[src/rtl/id_pipe_stage.sv]
// id_pipe_stage: registered RISC-V instruction decode stage between IF and EX.
// Decodes one instruction per cycle into a valid/ready pipeline register.
// It also provides flush, a one-cycle bubble after a load leaves, a load-use
// hazard stall, and illegal-instruction flagging.
// XLEN=32 gives RV32I. XLEN=64 gives RV64I, including the *W word ops.
module id_pipe_stage #(
  parameter int XLEN  = 64,
  parameter int ALU_W = 10,
  parameter int BJ_W  = 8
) (
  input  logic             clk,
  input  logic             rst,
  input  logic             flush,
  input  logic             in_valid,
  output logic             in_ready,
  input  logic [31:0]      in_inst,
  input  logic [XLEN-1:0]  in_pc,
  output logic [4:0]       rs1_addr,
  output logic [4:0]       rs2_addr,
  input  logic [XLEN-1:0]  r_data1,
  input  logic [XLEN-1:0]  r_data2,
  output logic             out_valid,
  input  logic             out_ready,
  output logic [XLEN-1:0]  out_pc,
  output logic [XLEN-1:0]  out_op1,
  output logic [XLEN-1:0]  out_op2,
  output logic [XLEN-1:0]  out_jmp_imm,
  output logic [ALU_W-1:0] out_alu_info,
  output logic [BJ_W-1:0]  out_bj_info,
  output logic [4:0]       out_rd_addr,
  output logic             out_rd_w_ena,
  output logic             out_mem_to_reg,
  output logic             out_mem_w_ena,
  output logic [2:0]       out_mem_func3,
  output logic             out_is_word,
  output logic             out_illegal
);

  localparam bit IS64 = (XLEN == 64);

  // ALU one-hot bit positions
  localparam int ALU_ADD  = 0;
  localparam int ALU_SUB  = 1;
  localparam int ALU_SLT  = 2;
  localparam int ALU_SLTU = 3;
  localparam int ALU_XOR  = 4;
  localparam int ALU_OR   = 5;
  localparam int ALU_AND  = 6;
  localparam int ALU_SLL  = 7;
  localparam int ALU_SRL  = 8;
  localparam int ALU_SRA  = 9;

  // branch/jump one-hot bit positions
  localparam int BJ_BEQ  = 0;
  localparam int BJ_BNE  = 1;
  localparam int BJ_BLT  = 2;
  localparam int BJ_BGE  = 3;
  localparam int BJ_BLTU = 4;
  localparam int BJ_BGEU = 5;
  localparam int BJ_JALR = 6;
  localparam int BJ_JAL  = 7;

  localparam logic [6:0] OPC_LOAD   = 7'h03;
  localparam logic [6:0] OPC_FENCE  = 7'h0f;
  localparam logic [6:0] OPC_ARITHI = 7'h13;
  localparam logic [6:0] OPC_AUIPC  = 7'h17;
  localparam logic [6:0] OPC_ARIWI  = 7'h1b;
  localparam logic [6:0] OPC_STORE  = 7'h23;
  localparam logic [6:0] OPC_ARITH  = 7'h33;
  localparam logic [6:0] OPC_LUI    = 7'h37;
  localparam logic [6:0] OPC_ARIW   = 7'h3b;
  localparam logic [6:0] OPC_BRANCH = 7'h63;
  localparam logic [6:0] OPC_JALR   = 7'h67;
  localparam logic [6:0] OPC_JAL    = 7'h6f;
  localparam logic [6:0] OPC_SYS    = 7'h73;

  // Sign-extends a 32-bit value to XLEN; this works for both XLEN=32 and XLEN=64.
  function automatic logic [XLEN-1:0] sext32(input logic [31:0] v);
    logic [XLEN-1:0] r;
    r       = {XLEN{v[31]}};
    r[31:0] = v;
    return r;
  endfunction

  logic [6:0]      w_opc;
  logic [2:0]      w_f3;
  logic [6:0]      w_f7;
  logic [4:0]      w_rd;
  logic [XLEN-1:0] w_imm_i;
  logic [XLEN-1:0] w_imm_s;
  logic [XLEN-1:0] w_imm_b;
  logic [XLEN-1:0] w_imm_u;
  logic [XLEN-1:0] w_imm_j;
  logic [XLEN-1:0] w_jalr_sum;
  logic [XLEN-1:0] w_jalr_off;
  logic            w_sll_ok;
  logic            w_srx_ok;

  assign w_opc   = in_inst[6:0];
  assign w_f3    = in_inst[14:12];
  assign w_f7    = in_inst[31:25];
  assign w_rd    = in_inst[11:7];
  assign w_imm_i = sext32({{20{in_inst[31]}}, in_inst[31:20]});
  assign w_imm_s = sext32({{20{in_inst[31]}}, in_inst[31:25], in_inst[11:7]});
  assign w_imm_b = sext32({{19{in_inst[31]}}, in_inst[31], in_inst[7],
                           in_inst[30:25], in_inst[11:8], 1'b0});
  assign w_imm_u = sext32({in_inst[31:12], 12'b0});
  assign w_imm_j = sext32({{11{in_inst[31]}}, in_inst[31], in_inst[19:12],
                           in_inst[20], in_inst[30:21], 1'b0});

  // jalr offset: the aligned absolute target, rebased to pc
  assign w_jalr_sum = r_data1 + w_imm_i;
  assign w_jalr_off = {w_jalr_sum[XLEN-1:1], 1'b0} - in_pc;

  // Shift-immediate legality. On RV64 the shamt is 6 bits wide, so bit 25 is free.
  assign w_sll_ok = IS64 ? (in_inst[31:26] == 6'b000000) : (w_f7 == 7'h00);
  assign w_srx_ok = IS64 ? ((in_inst[31:26] == 6'b000000) || (in_inst[31:26] == 6'b010000))
                         : ((w_f7 == 7'h00) || (w_f7 == 7'h20));

  logic [XLEN-1:0]  w_op1;
  logic [XLEN-1:0]  w_op2;
  logic [XLEN-1:0]  w_jmp;
  logic [ALU_W-1:0] w_alu;
  logic [BJ_W-1:0]  w_bj;
  logic             w_m2r;
  logic             w_mw;
  logic [2:0]       w_mf3;
  logic             w_word;
  logic             w_ill;
  logic             w_use1;
  logic             w_use2;
  logic             w_has_rd;
  logic             w_rd_w;

  // Decode in_inst into next-state values for the pipeline register.
  always_comb begin
    w_op1    = '0;
    w_op2    = '0;
    w_jmp    = '0;
    w_alu    = '0;
    w_bj     = '0;
    w_m2r    = 1'b0;
    w_mw     = 1'b0;
    w_mf3    = 3'b000;
    w_word   = 1'b0;
    w_ill    = 1'b0;
    w_use1   = 1'b0;
    w_use2   = 1'b0;
    w_has_rd = 1'b0;
    case (w_opc)
      OPC_LOAD: begin
        w_use1         = 1'b1;
        w_has_rd       = 1'b1;
        w_op1          = r_data1;
        w_op2          = w_imm_i;
        w_alu[ALU_ADD] = 1'b1;
        w_m2r          = 1'b1;
        w_mf3          = w_f3;
        w_ill          = (w_f3 == 3'd7) || (!IS64 && ((w_f3 == 3'd3) || (w_f3 == 3'd6)));
      end
      OPC_FENCE: begin
        w_use1 = 1'b1;
        w_op1  = r_data1;
        w_ill  = (w_f3 > 3'd1);
      end
      OPC_ARITHI: begin
        w_use1   = 1'b1;
        w_has_rd = 1'b1;
        w_op1    = r_data1;
        w_op2    = w_imm_i;
        case (w_f3)
          3'd0: w_alu[ALU_ADD]  = 1'b1;
          3'd1: begin
            w_alu[ALU_SLL] = 1'b1;
            w_ill          = ~w_sll_ok;
          end
          3'd2: w_alu[ALU_SLT]  = 1'b1;
          3'd3: w_alu[ALU_SLTU] = 1'b1;
          3'd4: w_alu[ALU_XOR]  = 1'b1;
          3'd5: begin
            if (in_inst[30]) w_alu[ALU_SRA] = 1'b1;
            else             w_alu[ALU_SRL] = 1'b1;
            w_ill = ~w_srx_ok;
          end
          3'd6: w_alu[ALU_OR]   = 1'b1;
          default: w_alu[ALU_AND] = 1'b1;
        endcase
      end
      OPC_ARIWI: begin
        w_use1   = 1'b1;
        w_has_rd = 1'b1;
        w_word   = IS64;
        w_op1    = r_data1;
        w_op2    = w_imm_i;
        case (w_f3)
          3'd0: w_alu[ALU_ADD] = 1'b1;
          3'd1: begin
            w_alu[ALU_SLL] = 1'b1;
            w_ill          = (w_f7 != 7'h00);
          end
          3'd5: begin
            if (in_inst[30]) w_alu[ALU_SRA] = 1'b1;
            else             w_alu[ALU_SRL] = 1'b1;
            w_ill = (w_f7 != 7'h00) && (w_f7 != 7'h20);
          end
          default: w_ill = 1'b1;
        endcase
        if (!IS64) w_ill = 1'b1;
      end
      OPC_AUIPC: begin
        w_has_rd       = 1'b1;
        w_op1          = in_pc;
        w_op2          = w_imm_u;
        w_alu[ALU_ADD] = 1'b1;
      end
      OPC_LUI: begin
        w_has_rd       = 1'b1;
        w_op2          = w_imm_u;
        w_alu[ALU_ADD] = 1'b1;
      end
      OPC_STORE: begin
        w_use1         = 1'b1;
        w_use2         = 1'b1;
        w_op1          = r_data1;
        w_op2          = w_imm_s;
        w_alu[ALU_ADD] = 1'b1;
        w_mw           = 1'b1;
        w_mf3          = w_f3;
        w_ill          = (w_f3 > 3'd3) || (!IS64 && (w_f3 == 3'd3));
      end
      OPC_ARITH: begin
        w_use1   = 1'b1;
        w_use2   = 1'b1;
        w_has_rd = 1'b1;
        w_op1    = r_data1;
        w_op2    = r_data2;
        if (w_f7 == 7'h00) begin
          case (w_f3)
            3'd0: w_alu[ALU_ADD]  = 1'b1;
            3'd1: w_alu[ALU_SLL]  = 1'b1;
            3'd2: w_alu[ALU_SLT]  = 1'b1;
            3'd3: w_alu[ALU_SLTU] = 1'b1;
            3'd4: w_alu[ALU_XOR]  = 1'b1;
            3'd5: w_alu[ALU_SRL]  = 1'b1;
            3'd6: w_alu[ALU_OR]   = 1'b1;
            default: w_alu[ALU_AND] = 1'b1;
          endcase
        end else if ((w_f7 == 7'h20) && (w_f3 == 3'd0)) begin
          w_alu[ALU_SUB] = 1'b1;
        end else if ((w_f7 == 7'h20) && (w_f3 == 3'd5)) begin
          w_alu[ALU_SRA] = 1'b1;
        end else begin
          w_ill = 1'b1;
        end
      end
      OPC_ARIW: begin
        w_use1   = 1'b1;
        w_use2   = 1'b1;
        w_has_rd = 1'b1;
        w_word   = IS64;
        w_op1    = r_data1;
        w_op2    = r_data2;
        if      ((w_f7 == 7'h00) && (w_f3 == 3'd0)) w_alu[ALU_ADD] = 1'b1;
        else if ((w_f7 == 7'h00) && (w_f3 == 3'd1)) w_alu[ALU_SLL] = 1'b1;
        else if ((w_f7 == 7'h00) && (w_f3 == 3'd5)) w_alu[ALU_SRL] = 1'b1;
        else if ((w_f7 == 7'h20) && (w_f3 == 3'd0)) w_alu[ALU_SUB] = 1'b1;
        else if ((w_f7 == 7'h20) && (w_f3 == 3'd5)) w_alu[ALU_SRA] = 1'b1;
        else                                        w_ill          = 1'b1;
        if (!IS64) w_ill = 1'b1;
      end
      OPC_BRANCH: begin
        w_use1 = 1'b1;
        w_use2 = 1'b1;
        w_op1  = r_data1;
        w_op2  = r_data2;
        w_jmp  = w_imm_b;
        case (w_f3)
          3'd0: w_bj[BJ_BEQ]  = 1'b1;
          3'd1: w_bj[BJ_BNE]  = 1'b1;
          3'd4: w_bj[BJ_BLT]  = 1'b1;
          3'd5: w_bj[BJ_BGE]  = 1'b1;
          3'd6: w_bj[BJ_BLTU] = 1'b1;
          3'd7: w_bj[BJ_BGEU] = 1'b1;
          default: w_ill = 1'b1;
        endcase
      end
      OPC_JALR: begin
        w_use1         = 1'b1;
        w_has_rd       = 1'b1;
        w_op1          = in_pc;
        w_op2          = XLEN'(4);
        w_jmp          = w_jalr_off;
        w_alu[ALU_ADD] = 1'b1;
        w_bj[BJ_JALR]  = 1'b1;
        w_ill          = (w_f3 != 3'd0);
      end
      OPC_JAL: begin
        w_has_rd       = 1'b1;
        w_op1          = in_pc;
        w_op2          = XLEN'(4);
        w_jmp          = w_imm_j;
        w_alu[ALU_ADD] = 1'b1;
        w_bj[BJ_JAL]   = 1'b1;
      end
      OPC_SYS: begin
        w_op1 = r_data1;
        // The csr immediate forms (func3 5..7) reuse the rs1 field as zimm.
        w_use1   = (w_f3 == 3'd1) || (w_f3 == 3'd2) || (w_f3 == 3'd3);
        w_has_rd = (w_f3 != 3'd0) && (w_f3 != 3'd4);
        w_ill    = (w_f3 == 3'd4);
      end
      default: w_ill = 1'b1;
    endcase
    // An illegal instruction still flows down the pipe, but it must cause no side effects.
    if (w_ill) begin
      w_alu  = '0;
      w_bj   = '0;
      w_m2r  = 1'b0;
      w_mw   = 1'b0;
      w_word = 1'b0;
    end
  end

  assign w_rd_w   = w_has_rd & (w_rd != 5'd0) & ~w_ill;
  assign rs1_addr = w_use1 ? in_inst[19:15] : 5'd0;
  assign rs2_addr = w_use2 ? in_inst[24:20] : 5'd0;

  logic             r_valid;
  logic             r_bubble;
  logic [XLEN-1:0]  r_pc;
  logic [XLEN-1:0]  r_op1;
  logic [XLEN-1:0]  r_op2;
  logic [XLEN-1:0]  r_jmp;
  logic [ALU_W-1:0] r_alu;
  logic [BJ_W-1:0]  r_bj;
  logic [4:0]       r_rd;
  logic             r_rd_w;
  logic             r_m2r;
  logic             r_mw;
  logic [2:0]       r_mf3;
  logic             r_word;
  logic             r_ill;
  logic             w_hazard;
  logic             w_accept;

  // An unused rs reads as x0. r_rd_w already implies rd != 0, so x0 never hazards.
  assign w_hazard = r_valid & r_m2r & r_rd_w &
                    ((rs1_addr == r_rd) | (rs2_addr == r_rd));
  assign in_ready = rst & ~flush & ~r_bubble & ~w_hazard & (~r_valid | out_ready);
  assign w_accept = in_valid & in_ready;

  // Pipeline register: reset, flush, accept-and-load, or drain.
  always_ff @(posedge clk) begin
    if (!rst) begin
      r_valid  <= 1'b0;
      r_bubble <= 1'b0;
      r_pc     <= '0;
      r_op1    <= '0;
      r_op2    <= '0;
      r_jmp    <= '0;
      r_alu    <= '0;
      r_bj     <= '0;
      r_rd     <= 5'd0;
      r_rd_w   <= 1'b0;
      r_m2r    <= 1'b0;
      r_mw     <= 1'b0;
      r_mf3    <= 3'b000;
      r_word   <= 1'b0;
      r_ill    <= 1'b0;
    end else if (flush) begin
      r_valid  <= 1'b0;
      r_bubble <= 1'b0;
    end else begin
      r_bubble <= r_valid & out_ready & r_m2r & r_rd_w;
      if (w_accept) begin
        r_valid <= 1'b1;
        r_pc    <= in_pc;
        r_op1   <= w_op1;
        r_op2   <= w_op2;
        r_jmp   <= w_jmp;
        r_alu   <= w_alu;
        r_bj    <= w_bj;
        r_rd    <= w_has_rd ? w_rd : 5'd0;
        r_rd_w  <= w_rd_w;
        r_m2r   <= w_m2r;
        r_mw    <= w_mw;
        r_mf3   <= w_mf3;
        r_word  <= w_word;
        r_ill   <= w_ill;
      end else if (out_ready) begin
        r_valid <= 1'b0;
      end
    end
  end

  assign out_valid      = r_valid;
  assign out_pc         = r_pc;
  assign out_op1        = r_op1;
  assign out_op2        = r_op2;
  assign out_jmp_imm    = r_jmp;
  assign out_alu_info   = r_alu;
  assign out_bj_info    = r_bj;
  assign out_rd_addr    = r_rd;
  assign out_rd_w_ena   = r_rd_w;
  assign out_mem_to_reg = r_m2r;
  assign out_mem_w_ena  = r_mw;
  assign out_mem_func3  = r_mf3;
  assign out_is_word    = r_word;
  assign out_illegal    = r_ill;

endmodule

[config.mk]
export PLATFORM = asap7
export DESIGN_NAME = id_pipe_stage
export DESIGN_NICKNAME = d
export VERILOG_FILES = /design/src/rtl/id_pipe_stage.sv
export SDC_FILE = /design/constraint.sdc
export NUM_CORES = 1
export LEC_CHECK = 0
export BUFFER_PORTS_ARGS = -buffer_cell BUFx3_ASAP7_75t_R
export CORE_MARGIN = 2
export CORE_UTILIZATION = 55
export CORNER = BC
export DETAILED_ROUTE_END_ITERATION = 8
export PLACE_DENSITY = 0.8
export SYNTH_ARGS = -nofsm -noshare
export SYNTH_HDL_FRONTEND = slang
export SYNTH_SLANG_ARGS = --single-unit
[constraint.sdc]
# times in ps, capacitances in fF
create_clock -name clk -period 610 [get_ports clk]
set_clock_uncertainty 10 [all_clocks]
set_input_delay 61 -clock clk [delete_from_list [all_inputs] [get_ports clk]]
set_output_delay 61 -clock clk [all_outputs]
set_load 5 [all_outputs]
[asap7_excerpts/config.mk]
# From asap7/config.mk (excerpt)
# The design's config.mk overrides what is set with ?=.
export DONT_USE_CELLS          = *x1p*_ASAP7* *xp*_ASAP7*
export DONT_USE_CELLS          += SDF* ICG*
export IO_PLACER_H             ?= M4
export IO_PLACER_V             ?= M5
export PLACE_DENSITY ?= 0.60
export MIN_ROUTING_LAYER       ?= M2
export MIN_CLK_ROUTING_LAYER   ?= M4
export MAX_ROUTING_LAYER       ?= M7
[asap7_excerpts/tech.lef]
# From asap7/lef/asap7_tech_1x_201209.lef (excerpt)
LAYER M2
  TYPE ROUTING ;
  DIRECTION HORIZONTAL ;
  WIDTH 0.018 ;
  PITCH 0.045 0.036 ;
END M2
LAYER M3
  TYPE ROUTING ;
  DIRECTION VERTICAL ;
  PITCH 0.036 ;
  WIDTH 0.018 ;
END M3
LAYER M4
  TYPE ROUTING ;
  DIRECTION HORIZONTAL ;
  PITCH 0.048 ;
  WIDTH 0.024 ;
END M4
LAYER M5
  TYPE ROUTING ;
  DIRECTION VERTICAL ;
  PITCH 0.048 ;
  WIDTH 0.024 ;
END M5
LAYER M6
  TYPE ROUTING ;
  DIRECTION HORIZONTAL ;
  PITCH 0.064 ;
  WIDTH 0.032 ;
END M6
LAYER M7
  TYPE ROUTING ;
  DIRECTION VERTICAL ;
  PITCH 0.064 ;
  WIDTH 0.032 ;
  TYPE ROUTING ;
  DIRECTION VERTICAL ;
END M7
# From asap7/lef/asap7sc7p5t_28_R_1x_220121a.lef (excerpt)
SITE asap7sc7p5t
  CLASS CORE ;
  SIZE 0.054 BY 0.270 ;
END asap7sc7p5t
[asap7_excerpts/setRC.tcl]
# From asap7/setRC.tcl (excerpt)
# kohm/um and fF/um, for estimates until the routed wires are extracted.
set_layer_rc -layer M2 -resistance 4.62311E-02 -capacitance 1.84542E-01
set_layer_rc -layer M3 -resistance 3.63251E-02 -capacitance 1.53955E-01
set_layer_rc -layer M4 -resistance 2.03083E-02 -capacitance 1.89434E-01
set_layer_rc -layer M5 -resistance 1.93005E-02 -capacitance 1.71593E-01
set_layer_rc -layer M6 -resistance 1.18619E-02 -capacitance 1.76146E-01
set_layer_rc -layer M7 -resistance 1.25311E-02 -capacitance 1.47030E-01
set_wire_rc -signal -resistance 3.23151E-02 -capacitance 1.73323E-01
set_wire_rc -clock -resistance 5.13971E-02 -capacitance 1.44549E-01
[asap7_excerpts/cells.lib]
/* Excerpt of the cell library that the flow read, with its values unchanged. Cells: for some kinds
   of gate, the type with the most instances after synthesis of run 1. Some cells of the worst setup
   path after synthesis of run 1 are included. Delay tables are given for some arcs of that path,
   cut to the rows and columns near its slews and loads. Where several tables fit an arc's edges,
   the slowest sets its delay; tables that set no delay on this path are left out. The other tables
   are samples, cut to their first index points. All files have the units and conditions of the
   first. Everything else is left out. */
/* asap7/lib/NLDM/asap7sc7p5t_AO_RVT_FF_nldm_211120.lib.gz */
library (asap7sc7p5t_AO_RVT_FF_nldm_211120) {
  delay_model : table_lookup;
  capacitive_load_unit (1,ff);
  leakage_power_unit : "1pW";
  time_unit : "1ps";
  voltage_unit : "1V";
  nom_temperature : 0;
  nom_voltage : 0.77;
  operating_conditions (PVT_0P77V_0C) {
    process : 1;
    temperature : 0;
    voltage : 0.77;
  }
  lu_table_template (delay_template_7x7_x1) {
    variable_1 : input_net_transition;
    variable_2 : total_output_net_capacitance;
  }
  cell (AO21x1_ASAP7_75t_R) {
    area : 0.08748;
    leakage_power () {
      value : 82.0151;
    }
    pin (Y) {
      direction : output;
      function : "(A1 * A2) + (B)";
      max_capacitance : 46.08;
      timing () {
        related_pin : "A2";
        timing_sense : positive_unate;
        timing_type : combinational;
        cell_fall (delay_template_7x7_x1) {
          index_1 ("10, 20");
          index_2 ("0.72, 1.44");
          values ( \
            "14.8948, 17.0571", \
            "17.4909, 19.6835" \
          );
        }
      }
    }
    pin (A1) {
      direction : input;
      capacitance : 0.620008;
    }
    pin (A2) {
      direction : input;
      capacitance : 0.634173;
    }
    pin (B) {
      direction : input;
      capacitance : 0.634463;
    }
  }
}
/* asap7/lib/NLDM/asap7sc7p5t_INVBUF_RVT_FF_nldm_220122.lib.gz */
library (asap7sc7p5t_INVBUF_RVT_FF_nldm_211120) {
  lu_table_template (delay_template_7x7_x1) {
    variable_1 : input_net_transition;
    variable_2 : total_output_net_capacitance;
  }
  cell (BUFx2_ASAP7_75t_R) {
    area : 0.0729;
    leakage_power () {
      value : 86.9786;
    }
    pin (Y) {
      direction : output;
      function : "A";
      max_capacitance : 92.16;
    }
    pin (A) {
      direction : input;
      capacitance : 0.577042;
    }
  }
  cell (INVx1_ASAP7_75t_R) {
    area : 0.04374;
    leakage_power () {
      value : 32.6162;
    }
    pin (Y) {
      direction : output;
      function : "!A";
      max_capacitance : 46.08;
      timing () {
        related_pin : "A";
        timing_sense : negative_unate;
        timing_type : combinational;
        cell_fall (delay_template_7x7_x1) {
          index_1 ("10, 20, 40");
          index_2 ("0.72, 1.44");
          values ( \
            "5.91043, 7.93671", \
            "7.4414, 10.1602", \
            "9.35102, 13.0167" \
          );
        }
      }
    }
    pin (A) {
      direction : input;
      capacitance : 0.683716;
    }
  }
}
/* asap7/lib/NLDM/asap7sc7p5t_OA_RVT_FF_nldm_211120.lib.gz */
library (asap7sc7p5t_OA_RVT_FF_nldm_211120) {
  lu_table_template (delay_template_7x7_x1) {
    variable_1 : input_net_transition;
    variable_2 : total_output_net_capacitance;
  }
  power_lut_template (power_template_7x7_x1) {
    variable_1 : input_transition_time;
    variable_2 : total_output_net_capacitance;
  }
  cell (OA211x2_ASAP7_75t_R) {
    area : 0.11664;
    leakage_power () {
      value : 109.87;
    }
    pin (Y) {
      direction : output;
      function : "(A1 * B * C) + (A2 * B * C)";
      max_capacitance : 92.16;
      timing () {
        related_pin : "B";
        timing_sense : positive_unate;
        timing_type : combinational;
        when : "(A1 * !A2 * C)";
        cell_rise (delay_template_7x7_x1) {
          index_1 ("5, 10");
          index_2 ("1.44, 2.88");
          values ( \
            "19.9853, 22.859", \
            "21.0047, 23.8775" \
          );
        }
      }
      internal_power () {
        related_pin : "C";
        when : "(!A1 * A2 * B)";
        rise_power (power_template_7x7_x1) {
          index_1 ("5, 10, 20");
          index_2 ("1.44, 2.88, 5.76");
          values ( \
            "0.241871, 0.248194, 0.257926", \
            "0.239628, 0.245737, 0.255553", \
            "0.236844, 0.242005, 0.245015" \
          );
        }
      }
    }
    pin (A1) {
      direction : input;
      capacitance : 0.541166;
    }
    pin (A2) {
      direction : input;
      capacitance : 0.570419;
    }
    pin (B) {
      direction : input;
      capacitance : 0.437017;
    }
    pin (C) {
      direction : input;
      capacitance : 0.447261;
    }
  }
}
/* asap7/lib/NLDM/asap7sc7p5t_SIMPLE_RVT_FF_nldm_211120.lib.gz */
library (asap7sc7p5t_SIMPLE_RVT_FF_nldm_250407) {
  lu_table_template (delay_template_7x7) {
    variable_1 : input_net_transition;
    variable_2 : total_output_net_capacitance;
  }
  cell (AND2x2_ASAP7_75t_R) {
    area : 0.08748;
    pin (Y) {
      direction : output;
      function : "(A * B)";
      max_capacitance : 92.16;
      timing () {
        related_pin : "A";
        timing_sense : positive_unate;
        timing_type : combinational;
        cell_fall (delay_template_7x7) {
          index_1 ("5, 10, 20");
          index_2 ("1.44, 2.88");
          values ( \
            "14.7889, 17.0451", \
            "16.4898, 18.7461", \
            "19.8157, 22.0731" \
          );
        }
      }
    }
    pin (A) {
      direction : input;
      capacitance : 0.565527;
    }
    pin (B) {
      direction : input;
      capacitance : 0.577011;
    }
  }
  cell (FAx1_ASAP7_75t_R) {
    area : 0.20412;
    pin (CON) {
      direction : output;
      function : "(!A * !B) + (!A * !CI) + (!B * !CI)";
      max_capacitance : 46.08;
      timing () {
        related_pin : "CI";
        timing_sense : negative_unate;
        timing_type : combinational;
        when : "(!A * B)";
        cell_rise (delay_template_7x7) {
          index_1 ("5, 10");
          index_2 ("1.44, 2.88");
          values ( \
            "17.357, 24.9282", \
            "18.8075, 26.4331" \
          );
        }
      }
    }
    pin (SN) {
      direction : output;
      function : "(A * B * !CI) + (A * !B * CI) + (!A * B * CI) + (!A * !B * !CI)";
      max_capacitance : 46.08;
    }
    pin (A) {
      direction : input;
      capacitance : 2.04328;
    }
    pin (B) {
      direction : input;
      capacitance : 2.24198;
    }
    pin (CI) {
      direction : input;
      capacitance : 1.65129;
    }
  }
  cell (OR4x1_ASAP7_75t_R) {
    area : 0.10206;
    pin (Y) {
      direction : output;
      function : "(A) + (B) + (C) + (D)";
      max_capacitance : 46.08;
      timing () {
        related_pin : "C";
        timing_sense : positive_unate;
        timing_type : combinational;
        cell_fall (delay_template_7x7) {
          index_1 ("5, 10, 20");
          index_2 ("1.44, 2.88, 5.76");
          values ( \
            "27.8934, 32.5978, 40.5182", \
            "28.7735, 33.4832, 41.4054", \
            "30.5369, 35.2469, 43.1719" \
          );
        }
      }
    }
    pin (A) {
      direction : input;
      capacitance : 0.65693;
    }
    pin (B) {
      direction : input;
      capacitance : 0.613645;
    }
    pin (C) {
      direction : input;
      capacitance : 0.612334;
    }
    pin (D) {
      direction : input;
      capacitance : 0.630443;
    }
  }
  cell (XOR2x2_ASAP7_75t_R) {
    area : 0.16038;
    pin (Y) {
      direction : output;
      function : "(A * !B) + (!A * B)";
      max_capacitance : 92.16;
      timing () {
        related_pin : "B";
        timing_sense : non_unate;
        timing_type : combinational;
        cell_rise (delay_template_7x7) {
          index_1 ("10, 20, 40");
          index_2 ("1.44, 2.88");
          values ( \
            "25.3921, 28.0178", \
            "28.3523, 30.9757", \
            "32.7811, 35.3928" \
          );
        }
      }
    }
    pin (A) {
      direction : input;
      capacitance : 0.995826;
    }
    pin (B) {
      direction : input;
      capacitance : 1.08174;
    }
  }
}
/* asap7/lib/NLDM/asap7sc7p5t_SEQ_RVT_FF_nldm_220123.lib */
library (asap7sc7p5t_SEQ_RVT_FF_nldm_220123) {
  power_lut_template (passive_power_template_7x1) {
    variable_1 : input_transition_time;
  }
  cell (DFFHQNx1_ASAP7_75t_R) {
    area : 0.2916;
    leakage_power () {
      value : 150.698;
    }
    pin (QN) {
      direction : output;
      function : "IQN";
      max_capacitance : 46.08;
    }
    pin (CLK) {
      direction : input;
      capacitance : 0.52201;
      internal_power () {
        when : "(!D * !QN)";
        fall_power (passive_power_template_7x1) {
          index_1 ("5, 10");
          values ( \
            "0.729938, 0.724046" \
          );
        }
      }
    }
    pin (D) {
      direction : input;
      capacitance : 0.62135;
    }
    ff (IQN,IQNN) {
      clocked_on : "CLK";
      next_state : "!D";
    }
  }
}
### Word level (Yosys, flattened, before mapping)

Cells that the tools add are included.

* add/sub/neg operators: 2
* order comparisons: 2
* eq/ne operators: 26
* muxes and demuxes: 65
* bitwise gates (word level): 23
* reductions and logical operators: 35

Operators by type and width (number)
* $pmux W64 S5: 1
* $pmux W64 S3: 1
* $pmux W64 S2: 1
* $add A64 B64 Y64: 1
* $sub A64 B64 Y64: 1
* $mux W1: 42
* $eq A7 B6 Y1 const B: 5
* $eq A7 B7 Y1 const B: 4
* $reduce_or A9 Y1: 3
* $eq A7 B5 Y1 const B: 3
* $mux W5: 3
* $and A1 B1 Y1: 13
* $eq A3 B3 Y1 const B: 4
* $reduce_or A2 Y1: 6
* $reduce_or A3 Y1: 4
* $reduce_or A6 Y1: 2
* $pmux W1 S11: 1
* $eq A5 B5 Y1: 2
* $mux W10: 1
* $pmux W5 S2: 1
* $pmux W3 S3: 1
* $mux W8: 1
* $not A1 Y1: 8
* $pmux W1 S2: 4
* other kinds (28): 40

* flip-flop bits (word level): 289
* input bits: 229
* output and inout bits: 299
* word-level logic and storage cells: 168

### Longest topological paths before layout

Gate-level depths: netlist of run 1.

* depth in word-level cells: 13
* gate-level depth with buffers: 20
* gate-level depth less buffers: 18

### Worst setup path before layout of run 1

No wires, ideal clock.

* path kind: input to register
* from: input port r_data1[0]
* to: register r_jmp[57] (netlist: out_jmp_imm[57])
* arrival time: 482.5 ps
* required time: 584.8 ps
* slack: 102.3 ps
* stages: 18
* cells stage by stage: AND2x2 -> FAx1 -> INVx1 -> MAJx2 -> MAJx2 -> AOI21x1 -> AOI211x1 -> OA211x2 -> OA211x2 -> OR4x1 -> OR2x2 -> OR3x1 -> OR3x1 -> AO21x1 -> OA211x2 -> XOR2x2 -> AO21x1 -> OA211x2

* cells in the longest elaborated chain, start to end: 3

Ends and longest elaborated chain
* start: declaration: line 20 `input logic [XLEN-1:0] r_data1,`
* $add A64 B64 Y64: line 112 `assign w_jalr_sum = r_data1 + w_imm_i;`
* $sub A64 B64 Y64: line 113 `assign w_jalr_off = {w_jalr_sum[XLEN-1:1], 1'b0} - in_pc;`
* $pmux W64 S3: line 150 `case (w_opc)`
* end signal: assignment: line 380 `r_jmp <= w_jmp;`
* end: declaration: line 333 `logic [XLEN-1:0] r_jmp;`

Every way passes these cells.
A chain may end at the register's enable or synchronous reset.

### Worst setup path in the final report of run 1

* from: input port in_inst[31]
* to: register r_jmp[63] (netlist: out_jmp_imm[63])

* cells in the longest elaborated chain, start to end: 3

Ends and longest elaborated chain
* start: declaration: line 16 `input logic [31:0] in_inst,`
* $add A64 B64 Y64: line 112
* $sub A64 B64 Y64: line 113
* $pmux W64 S3 *: line 150

Mark *: on every way between the ends. The rest lies on a longest branch, timed or not.

### Use of the excerpt's cells after synthesis of run 1

Instances and area
* INVx1: number 427, area of all instances 18.677 µm²
* DFFHQNx1: number 289, area of all instances 84.272 µm²
* OA211x2: number 289, area of all instances 33.709 µm²
* AO21x1: number 287, area of all instances 25.107 µm²
* BUFx2: number 213, area of all instances 15.528 µm²
* AND2x2: number 138, area of all instances 12.072 µm²
* OR4x1: number 96, area of all instances 9.798 µm²
* XOR2x2: number 87, area of all instances 13.953 µm²
* FAx1: number 2, area of all instances 0.408 µm²
* types not in the excerpt (44): number 1325, area of all instances 160.395 µm²
* all cells: number 3153, area of all instances 373.919 µm²

### Slew, load and delay along the worst setup path after synthesis of run 1

No wires, ideal clock.

* path kind: input to register
* input arrival: 61.0 ps

Arc by arc
* AND2x2: pins A to Y, transitions fall to fall, input transition 0.0 ps, fanout 1, load 1.65 fF, cell delay 13.4 ps
* FAx1: pins CI to CON, transitions fall to rise, input transition 7.8 ps, fanout 2, load 1.70 fF, cell delay 19.5 ps
* INVx1: pins A to Y, transitions rise to fall, input transition 34.7 ps, fanout 1, load 1.08 fF, cell delay 10.5 ps
* MAJx2: pins C to Y, transitions fall to fall, input transition 13.0 ps, fanout 2, load 2.16 fF, cell delay 22.8 ps
* MAJx2: pins C to Y, transitions fall to fall, input transition 10.6 ps, fanout 8, load 7.15 fF, cell delay 29.5 ps
* AOI21x1: pins A1 to Y, transitions fall to rise, input transition 22.6 ps, fanout 3, load 2.75 fF, cell delay 16.2 ps
* AOI211x1: pins A1 to Y, transitions rise to fall, input transition 22.6 ps, fanout 9, load 8.04 fF, cell delay 44.3 ps
* OA211x2: pins A2 to Y, transitions fall to fall, input transition 81.2 ps, fanout 4, load 3.40 fF, cell delay 44.7 ps
* OA211x2: pins A1 to Y, transitions fall to fall, input transition 16.9 ps, fanout 1, load 0.61 fF, cell delay 23.3 ps
* OR4x1: pins C to Y, transitions fall to fall, input transition 9.2 ps, fanout 3, load 2.23 fF, cell delay 31.2 ps
* OR2x2: pins A to Y, transitions fall to fall, input transition 17.5 ps, fanout 3, load 1.87 fF, cell delay 20.2 ps
* OR3x1: pins C to Y, transitions fall to fall, input transition 9.2 ps, fanout 5, load 2.92 fF, cell delay 27.4 ps
* OR3x1: pins B to Y, transitions fall to fall, input transition 19.1 ps, fanout 2, load 1.27 fF, cell delay 24.2 ps
* AO21x1: pins A2 to Y, transitions fall to fall, input transition 11.5 ps, fanout 1, load 0.43 fF, cell delay 14.4 ps
* OA211x2: pins B to Y, transitions fall to fall, input transition 5.9 ps, fanout 1, load 1.08 fF, cell delay 25.1 ps
* XOR2x2: pins B to Y, transitions fall to rise, input transition 10.3 ps, fanout 1, load 0.63 fF, cell delay 24.0 ps
* AO21x1: pins A2 to Y, transitions rise to rise, input transition 6.7 ps, fanout 1, load 0.44 fF, cell delay 12.0 ps
* OA211x2: pins B to Y, transitions rise to rise, input transition 6.5 ps, fanout 1, load 0.62 fF, cell delay 18.7 ps

* arrival time: 482.5 ps
* required time: 584.8 ps
* slack: 102.3 ps

==> results of run 1 <==
## cells by family after synthesis
family,after synthesis,share of synthesized area [%]
adder cells (fa/ha/maj),56,2.00
AND/OR/NAND/NOR,823,21.1
XOR/XNOR,251,10.8
buffers and inverters,668,9.97
flip-flops,289,22.5
AO/OA/AOI/OAI,1066,33.6
## power by group
part	total, mW	switching [mW]	internal (mW)
combinational	1.10	0.562	0.542
clock	0.569	0.266	0.303
sequential	0.768	0.0100	0.758
total	2.44	0.838	1.60
## cell type report
| cell class | instances | area (um^2) | area share (%) |
|---|---|---|---|
| Clock buffer | 26 | 6.56 | 1.57 |
| Clock inverter | 2 | 0.248 | 0.0592 |
| Inverter | 428 | 18.7 | 4.47 |
| Multi-Input combinational cell | 2196 | 252 | 60.3 |
| Sequential cell | 289 | 84.3 | 20.1 |
| Tap cell | 238 | 6.94 | 1.66 |
| Timing Repair Buffer | 563 | 49.6 | 11.8 |
## what timing repair did
item / in CTS / in global routing
endpoints found under the hold margin: 12 / 0
gates resized for setup: 0 / 0
hold buffers: 12 / 0
## routing by layer
layer  vias to the layer above  share of wire (%)
M1                       12085                  -
M2                       17866                 32
M5                          12                4.4
M3                        3498                 45
M7                           -                  0
M4                         396                 18
M6                           0              0.093
## tightest hold or removal path, cell delays in order
cell and delay [ps]:
BUFx3 10, NOR2x1 9, OA21x2 13
## how the worst max path moves through the flow
stage	from	end	slack, ps	cells past startpoint
2_1_floorplan	r_data1[0]	out_jmp_imm[57]$_SDFFE_PN0P_	102	18
3_3_place_gp	in_inst[31]	out_jmp_imm[63]$_SDFFE_PN0P_	44	17
3_5_place_dp	in_inst[31]	out_jmp_imm[63]$_SDFFE_PN0P_	37	17
4_1_cts	in_inst[31]	out_jmp_imm[63]$_SDFFE_PN0P_	111	17
5_1_grt	in_inst[31]	out_jmp_imm[63]$_SDFFE_PN0P_	93	17
6_report	in_inst[31]	out_jmp_imm[63]$_SDFFE_PN0P_	99	17
## cells in the mapped netlist (all sizes together)
cell	number
INV	428
AO21	290
DFFHQN	289
OA211	289
BUF	240
XNOR2	163
AND2	139
AO221	126
OA21	118
NAND2	110
OR4	97
XOR2	88
AND3	86
OR3	86
OR2	77
AND4	67
NOR2	64
OAI21	57
MAJ	54
OR5	47
AOI21	39
AND5	25
AO32	25
AO22	22
OA31	18
AOI211	17
NOR3	15
AO222	13
AOI22	13
AO211	10
NAND3	10
AO31	9
OA22	8
AOI221	5
OA221	3
FA	2
OAI22	2
AO33	1
OA33	1
## metrics by stage
| stage | cells | area [um^2] | setup slack, ps |
|---|---|---|---|
| 2_1_floorplan | 3153 | 374 | 102 |
| 3_3_place_gp | 3702 | 411 | 43.7 |
| 3_5_place_dp | 3702 | 411 | 37.0 |
| 4_1_cts | 3742 | 419 | 111 |
| 5_1_grt | 3742 | 419 | 93.2 |
| 6_report | 3742 | 419 | 98.5 |
==> reports/qor.yml, run 1 <==
status: "finished, violations left"
violations: "max-slew violations"
whs_ps: 3.14
cp_slowest_stage_delay_ps: 52
root_buffer: "BUFx8"
htreeDepth: 1
tritoncts: "done"
max_freq_mhz: 1960
crit_chain: "BUFx4 -> INVx1 -> OR5x1 -> AO221x1 -> OAI21x1 -> OA21x2 -> OR5x1 -> XNOR2x1 -> OR5x1 -> AO211x2 -> OR4x1 -> OR3x1 -> NAND2x2 -> AOI21x1 -> AO21x1 -> AO32x1 -> AO21x1"
wl_m2_um: 3790
rr_worst_depth: 7
r2r_end: "out_jmp_imm[59]$_SDFFE_PN0P_"
wl_um: 11800
synthCells: 3153
final_cell_mix: "BUFx3 (541), INVx1 (427), OA211x2 (289), DFFHQNx1 (289), AO21x1 (287)"
endpoint_kind: "flop"
hold_start: "flush"
cp_max_fo: 20
cts_max_path_buffers: 3
fin_util_pct: 62.9
dr.first_iter.drc_count: 1160
fin_crit_ps: 511
r2r_start: "out_rd_addr[3]$_SDFFE_PN0P_"
num_rows: 95
clk_pin_slew_ps: 15
die_area_um2: 904
layout-drive-gt1-share_pct: 45.4
hold_viol_final: 0
hold_depth: 3
peakVddDrop_v: 0.00346
die_h_um: 30.1
cp_data_arrival_time_ps: 564
hpwl_um: 9480
fin_crit_sh_pct: 83.9
syn-num-nets: 3384
critical_path_class: "primary input to flop"
yosysWarnings: 1
drv_cap: 0
track_usage_pct: 14.7
post-route-drc-count: 0
ys_seq_elements: 289
grtUsagem2_pct: 34.4
grt_max_degree: 153
grt_pass1_vias: 28786
finalSetupTns_ps: 0
slew-limit-headroom_pct: -32.1
die_w_um: 30.1
insertion_delay_ps: 75
diodes: 0
dr_wl_m3_um: 5310
cp-start-kind: "primary input"
fillers: 3529
leakage_nw: 288
synth.top_cell.area_share_pct: 22.5
clkSinkCount: 289
layout_commonest_cell: "BUFx3"
p_per_area_nw_per_um2: 5830
via_per_inst: 9.05
m4_usage_pct: 5.86
post-cts-setup-buffer-count: 0
portBuffers: 527
gp_congestion: 0.646
hold_class: "primary input to flop"
synth_area_leaders: "DFFHQNx1 (23%), OA211x2 (9.0%), XNOR2x2 (6.9%)"
min_to: "out_valid$_SDFFE_PP0P_"
wl_m4_um: 2160
yosys.cell_types.count: 53
grt_pass1_wl_um: 17000
synth_area_um2: 374
cts_made_buffers: 17
m3_usage_pct: 28.2
setup_viol: 0
overflow: 0
fin_nets: 3726
dr.pass1.iters: 5
cp.required_ps: 663
synth_top_area_cell: "DFFHQNx1"
path_buf_inv: 2
cp_common_cell: "OR5x1"
tightest_slew_ps: 423
initial_core_util_pct: 56.1
routedWlPerCell_um: 3.15
ys_seq_area_share_pct: 22.5
syn_area_per_cell_um2: 0.119
crit_family: "simple AND/OR/NAND/NOR gates"
core_um2: 666
ant_nets: 0
synthToLayoutAreaGrowth_pct: 12.0
top_usage_layer: "M2"
ioPinCount: 528
regToRegSetupSlack_ps: 252
slew_viol_final: 105
rsz0062_at_grt: "false"
via_count: 33857
total_power_mw: 2.44
crit_path_top_delay_cell: "OR5x1"
Power figures use the tool's default switching activity.
==> run 2, diff against run 1 <==
--- a/config.mk
+++ b/config.mk
@@ -7,10 +7,10 @@
 export LEC_CHECK = 0
 export BUFFER_PORTS_ARGS = -buffer_cell BUFx3_ASAP7_75t_R
 export CORE_MARGIN = 2
-export CORE_UTILIZATION = 55
+export CORE_UTILIZATION = 52
 export CORNER = BC
 export DETAILED_ROUTE_END_ITERATION = 8
-export PLACE_DENSITY = 0.8
+export PLACE_DENSITY = 0.79
 export SYNTH_ARGS = -nofsm -noshare
 export SYNTH_HDL_FRONTEND = slang
 export SYNTH_SLANG_ARGS = --single-unit
==> constraint.sdc (replaced) <==
# times in ps, capacitances in fF
create_clock -name clk -period 470 [get_ports clk]
set_clock_uncertainty 10 [all_clocks]
set_input_delay 47 -clock clk [delete_from_list [all_inputs] [get_ports clk]]
set_output_delay 47 -clock clk [all_outputs]
set_load 5 [all_outputs]
==> run 2 against run 1 <==
Compared with the run above:
- the flow now finishes without violations
- critical path depth grew 3
- die area grew 5.0%
- clock power grew 34%
- final cell count grew 18%
- design area grew 14%
- first-iteration DRC count shrank 1.6%
- wire length grew 6.2%
- non-clock buffer count grew 656
- utilization grew 4.6 points
- count of clock-buffer cells in the layout shrank 3
- worst setup slack lost 58 ps
- critical endpoint is now out_jmp_imm[56]$_SDFFE_PN0P_
- highest routed layer unchanged
==> reports/qor.yml, run 2 (synthesis gave the netlist of run 1 again) <==
status: "finished, final reports clean"
final_cell_mix: "BUFx3 (984), INVx1 (427), OA211x2 (289), DFFHQNx1 (289), AO21x1 (287)"
path_buf_inv: 3  # +1
die_w_um: 30.8  # +2.5%
ioPinCount: 528  # unchanged
core_um2: 707  # +6.2%
hold_viol_final: 0  # unchanged
dr.pass1.iters: 5  # unchanged
dr_wl_m3_um: 5730  # +8.0%
tightest_slew_ps: 235  # -188 ps
diodes: 0  # unchanged
setup_slack_ps: 41.0  # -57.5 ps
track_usage_pct: 14.9  # +0.23 points
post-route-drc-count: 0  # unchanged
cts_made_buffers: 18  # +1
die_area_um2: 950  # +5.0%
fin_crit_sh_pct: 91.3
endpoint_kind: "flop"
wl_m4_um: 2230  # +3.4%
via_per_inst: 8.25  # -8.9%
drv_cap: 0  # unchanged
portBuffers: 527  # unchanged
initial_core_util_pct: 52.9  # -3.3 points
leakage_nw: 339  # +18%
fin_cells: 4409  # +18%
via_count: 36355  # +7.4%
wl_um: 12500  # +6.2%
crit_family: "compound AO/OA/AOI/OAI gates"
num_rows: 98  # +3.2%
crit_chain: "BUFx3 -> AND2x4 -> FAx1 -> INVx1 -> MAJx2 -> MAJx2 -> AO21x1 -> OA211x2 -> BUFx3 -> OAI21x1 -> AND4x2 -> AND4x1 -> AND5x2 -> AOI211x1 -> OR5x1 -> AO21x2 -> OA221x2 -> OA21x2 -> OA211x2 -> AO211x2"
routedWlPerCell_um: 2.84  # -9.9%
clk_pin_slew_ps: 18  # +3 ps
cp_max_fo: 6  # -70%
die_h_um: 30.8  # +2.5%
cts_max_path_buffers: 3  # unchanged
overflow: 0  # unchanged
slew-limit-headroom_pct: 26.6  # +59 points
root_buffer: "BUFx8"
place_ws_ps: -23.8  # -60.8 ps
fin_nets: 4383  # +18%
p_per_area_nw_per_um2: 7310  # +25%
synthToLayoutAreaGrowth_pct: 27.6
grt_max_degree: 141  # -7.8%
peakVddDrop_v: 0.00789  # +130%
ant_nets: 0  # unchanged
slew_viol_final: 0  # -100%
post-cts-setup-buffer-count: 0  # unchanged
dpl_cell_area_um2: 455  # +11%
crit_path_top_delay_cell: "OR5x1"
top_layer: "M6"
setup_viol: 0  # unchanged
rsz0062_at_grt: "false"
total_power_mw: 3.49  # +43%
insertion_delay_ps: 73  # -2 ps
cp.required_ps: 523  # -140 ps
wl_m2_um: 3970  # +4.7%
gp_congestion: 0.641  # -0.71%
fin_area_um2: 477  # +14%
dr.first_iter.drc_count: 1142  # -1.6%
hold_class: "primary input to flop"
fin_crit_ps: 429
max_freq_mhz: 2330
grt_pass1_vias: 31296  # +8.7%
hpwl_um: 10000  # +5.8%
htreeDepth: 1  # unchanged
dp_cells: 4188  # +13%
critical_path_class: "primary input to flop"
tritoncts: "done"
grt_pass1_wl_um: 18300  # +7.4%
layout_commonest_cell: "BUFx3"
cp_slowest_stage_delay_ps: 34  # -18 ps
layout-drive-gt1-share_pct: 54.1  # +8.6 points
clkSinkCount: 289  # unchanged
cp_data_arrival_time_ps: 482  # -83 ps
cp-start-kind: "primary input"
[run 2: cell count changes in the layout (fill, tap and decap cells not counted), sizes merged]
| cell | before | now |
|---|---|---|
| BUF | 589 | 1242 |
| CKINVDC | 0 | 4 |
| INV | 430 | 432 |
[run 2: worst paths after layout]
path	cells after the start	start	slack, ps	end
worst max-delay path	20	in_inst[20]	41	out_jmp_imm[56]$_SDFFE_PN0P_
worst min-delay path	3	r_data2[23]	3	out_op2[23]$_SDFFE_PN0P_
worst max register to register	9	out_rd_addr[1]$_SDFFE_PN0P_	155	out_pc[27]$_SDFFE_PN0P_
worst min register to register	1	out_jmp_imm[23]$_SDFFE_PN0P_	31	out_jmp_imm[23]$_SDFFE_PN0P_
[run 2: per-stage QoR]
| stage | hold WS (ps) | TNS (ps) | utilization [%] |
|---|---|---|---|
| 2_1_floorplan | 29.0 | -31.9 | - |
| 3_3_place_gp | 30.2 | -353 | 64.4 |
| 6_report | 2.51 | 0 | 67.5 |
| 4_1_cts | 0.00296 | 0 | 67.4 |
| 5_1_grt | 0.0735 | 0 | 67.5 |
| 3_5_place_dp | 30.3 | -430 | 64.4 |
[run 2: timing repair]
| action | CTS | global route |
|---|---|---|
| hold buffers | 186 | 4 |
| endpoints found under the hold margin | 133 | 4 |
| gates resized for setup | 0 | 0 |
[run 2: final cells by class]
cell class	count	area, um^2
clock inverter	8	1.94
clock buffer	23	6.02
tap	246	7.17
inverter	428	18.7
sequential	289	84.3
fill	3675	230
multi-input combinational	2196	253
timing repair buffer	1219	106
[run 2: tightest hold or removal path, cell delays in order]
cell	delay [ps]
BUFx3	10
AO221x1	17
OA211x2	24
[run 2: layer usage]
metal  global-route usage, %  vias up
M1                         -    13402
M2                      33.8    18987
M3                      29.2     3508
M4                      6.09      452
M5                      3.89        6
M6                         0        0
M7                         0        -
[run 2: power by group]
group	internal, mW	switching (mW)	leakage, nW
Clock	0.379	0.384	6.93
Combinational	0.935	0.796	285
Sequential	0.983	0.0130	47.3
==> run 3, diff against run 2 <==
==> constraint.sdc (replaced) <==
# times in ps, capacitances in fF
create_clock -name clk -period 470 [get_ports clk]
set_clock_uncertainty 10 [all_clocks]
set_input_delay 47 -clock clk [delete_from_list [all_inputs] [get_ports clk]]
set_output_delay 47 -clock clk [all_outputs]
set_load 0.5 [all_outputs]
==> run 3 against run 2 <==
Compared with the run above:
- design area is the same
- worst setup slack is essentially flat
- die area is the same
- first-iteration DRC count is the same
- total power shrank 2.1%
- critical endpoint unchanged
- clock power is essentially flat
- utilization is the same
- largest power group unchanged
- global-route usage is the same
- flip-flop and latch count is the same
- final cell count is the same
==> reports/qor.yml, run 3 (synthesis gave the netlist of run 1 again) <==
final_cell_mix: "BUFx3 (984), INVx1 (427), OA211x2 (289), DFFHQNx1 (289), AO21x1 (287)"
drv_cap: 0  # unchanged
max_freq_mhz: 2330  # about the same
gp_congestion: 0.641  # unchanged
hold_start: "r_data2[23]"
p_clk_share_pct: 22.3  # +0.4 points
swShare_pct: 32.8  # -1.3 points
crit_family: "compound AO/OA/AOI/OAI gates"
power.switching_mw: 1.12  # -5.9%
intPower_mw: 2.29  # -0.11%
slew_viol_final: 0  # unchanged
status: "finished, final reports clean"
ant_nets: 0  # unchanged
r2r_end: "out_pc[27]$_SDFFE_PN0P_"
fin_crit_ps: 429  # -0.00680 ps
clkSinkCount: 289  # unchanged
grt_pass1_wl_um: 18300  # unchanged
cts_resized: 0  # unchanged
wl_um: 12500  # about the same
rsz0062_at_grt: "false"
cp_max_fo: 6  # unchanged
via_count: 36358  # +0.0083%
root_buffer: "BUFx8"
tightest_slew_ps: 235  # -0.152 ps
fin_area_um2: 477  # unchanged
seq_area_um2: 84.3  # unchanged
fillers: 3675  # unchanged
crit_chain: "BUFx3 -> AND2x4 -> FAx1 -> INVx1 -> MAJx2 -> MAJx2 -> AO21x1 -> OA211x2 -> BUFx3 -> OAI21x1 -> AND4x2 -> AND4x1 -> AND5x2 -> AOI211x1 -> OR5x1 -> AO21x2 -> OA221x2 -> OA21x2 -> OA211x2 -> AO211x2"
cp.required_ps: 523  # about the same
critical_path_class: "primary input to flop"
diodes: 0  # unchanged
combPwrFrac_pct: 48.5  # -1.1 points
ioPinCount: 528  # unchanged
hold_class: "primary input to flop"
cp-start-kind: "primary input"
min_to: "out_op2[23]$_SDFFE_PN0P_"
seq_power_share_pct: 29.2  # +0.7 points
cp_data_arrival_time_ps: 482  # about the same
cts_max_path_buffers: 3  # unchanged
track_usage_pct: 14.9  # unchanged
hold_viol_final: 0  # unchanged
fin_crit_sh_pct: 91.3  # about the same
peakVddDrop_v: 0.00779  # -1.3%
die_area_um2: 950  # unchanged
fin_nets: 4383  # unchanged
cp_slowest_stage_delay_ps: 34  # about the same
path_buf_inv: 3  # unchanged
clk_pin_slew_ps: 18  # about the same
tritoncts: "done"
core_um2: 707  # unchanged
dr_wl_m3_um: 5730  # about the same
crit_path_top_delay_cell: "OR5x1"
multi_input_area_um2: 253  # unchanged
rr_worst_depth: 9  # unchanged
routedWlPerCell_um: 2.84  # about the same
layout-drive-gt1-share_pct: 54.1  # unchanged
dr.pass1.iters: 5  # unchanged
initial_core_util_pct: 52.9  # unchanged
wl_m4_um: 2230  # about the same
place_ws_ps: -23.8  # unchanged
setup_slack_ps: 41.0  # +0.00680 ps
insertion_delay_ps: 73  # about the same
overflow: 0  # unchanged
r2r_start: "out_rd_addr[1]$_SDFFE_PN0P_"
leakage_nw: 339  # unchanged
p_per_area_nw_per_um2: 7160  # -2.1%
htreeDepth: 1  # unchanged
grt_max_degree: 141  # unchanged
setup_viol: 0  # unchanged
die_h_um: 30.8  # unchanged
layout_commonest_cell: "BUFx3"
dpl_cell_area_um2: 455  # unchanged
synthToLayoutAreaGrowth_pct: 27.6  # unchanged
slew-limit-headroom_pct: 26.6  # +0.048 points
portBuffers: 527  # unchanged
cts_made_buffers: 18  # unchanged
endpoint_kind: "flop"
grt_pass1_vias: 31296  # unchanged
post-route-drc-count: 0  # unchanged
wl_m2_um: 3970  # about the same
hpwl_um: 10000  # unchanged
dr.first_iter.drc_count: 1142  # unchanged
die_w_um: 30.8  # unchanged
num_rows: 98  # unchanged
regToRegSetupSlack_ps: 155  # about the same
via_per_inst: 8.25  # about the same
hold_depth: 3  # unchanged
run 3: cell counts in the layout (fill, tap and decap cells not counted):
Identical to the previous run, type by type.
run 3: worst register-to-register path: stages (launching register included):
cell and delay (ps):
DFFHQNx1 49, AO22x1 25, AO21x1 15, OR4x1 24, OA21x2 13, OA21x2 23
BUFx6f 20, BUFx3 28, AO21x1 75, OA211x2 27
run 3: metrics by stage:
step	utilization, %	hold slack, ps	setup TNS, ps	std cells	power (mW)
after floorplan	-	29.0	-31.8	3153	2.12
after global placement	64.4	30.2	-353	4188	2.62
after detailed placement	64.4	30.3	-430	4188	2.63
after CTS	67.4	0.00296	0	4405	3.40
after global routing	67.5	0.0735	0	4409	3.49
final	67.5	2.46	0	4409	3.42
run 3: power groups by stage:
stage | combinational [mW] | sequential, mW | clock (mW)
after floorplan | 1.09 | 1.03 | 0
after global placement | 1.60 | 1.03 | 0
after detailed placement | 1.61 | 1.03 | 0
after CTS | 1.64 | 0.998 | 0.763
after global routing | 1.71 | 0.996 | 0.787
final | 1.66 | 0.996 | 0.763
run 3: how the worst max path moves through the flow:
stage	startpoint	endpoint	slack [ps]	cells after the start
2_1_floorplan	r_data1[0]	out_jmp_imm[57]$_SDFFE_PN0P_	-14	18
3_3_place_gp	in_inst[31]	out_jmp_imm[57]$_SDFFE_PN0P_	-20	20
3_5_place_dp	in_inst[31]	out_jmp_imm[57]$_SDFFE_PN0P_	-24	20
4_1_cts	in_inst[20]	out_jmp_imm[56]$_SDFFE_PN0P_	46	20
5_1_grt	in_inst[20]	out_jmp_imm[56]$_SDFFE_PN0P_	35	20
6_report	in_inst[20]	out_jmp_imm[56]$_SDFFE_PN0P_	41	20
run 3: per-layer routing:
metal | vias to the layer above | global-route usage [%] | part of all wire (%)
M1 | 13402 | - | -
M5 | 6 | 3.89 | 4.6
M3 | 3510 | 29.2 | 46
M6 | 0 | 0 | 0.056
M7 | - | 0 | 0
M2 | 18990 | 33.8 | 32
M4 | 450 | 6.09 | 18
run 3: area by class of cell:
class	count	share of cell area (%)
inverters	428	3.93
well taps	246	1.50
repair buffers	1219	22.3
multi-input cells	2196	52.9
flip-flops and latches	289	17.7
clock buffers	23	1.26
clock inverters	8	0.406
run 3: repair_timing:
action,4_1_cts,5_1_grt
hold endpoints to repair,133,4
hold buffers,186,4
setup buffers,0,0
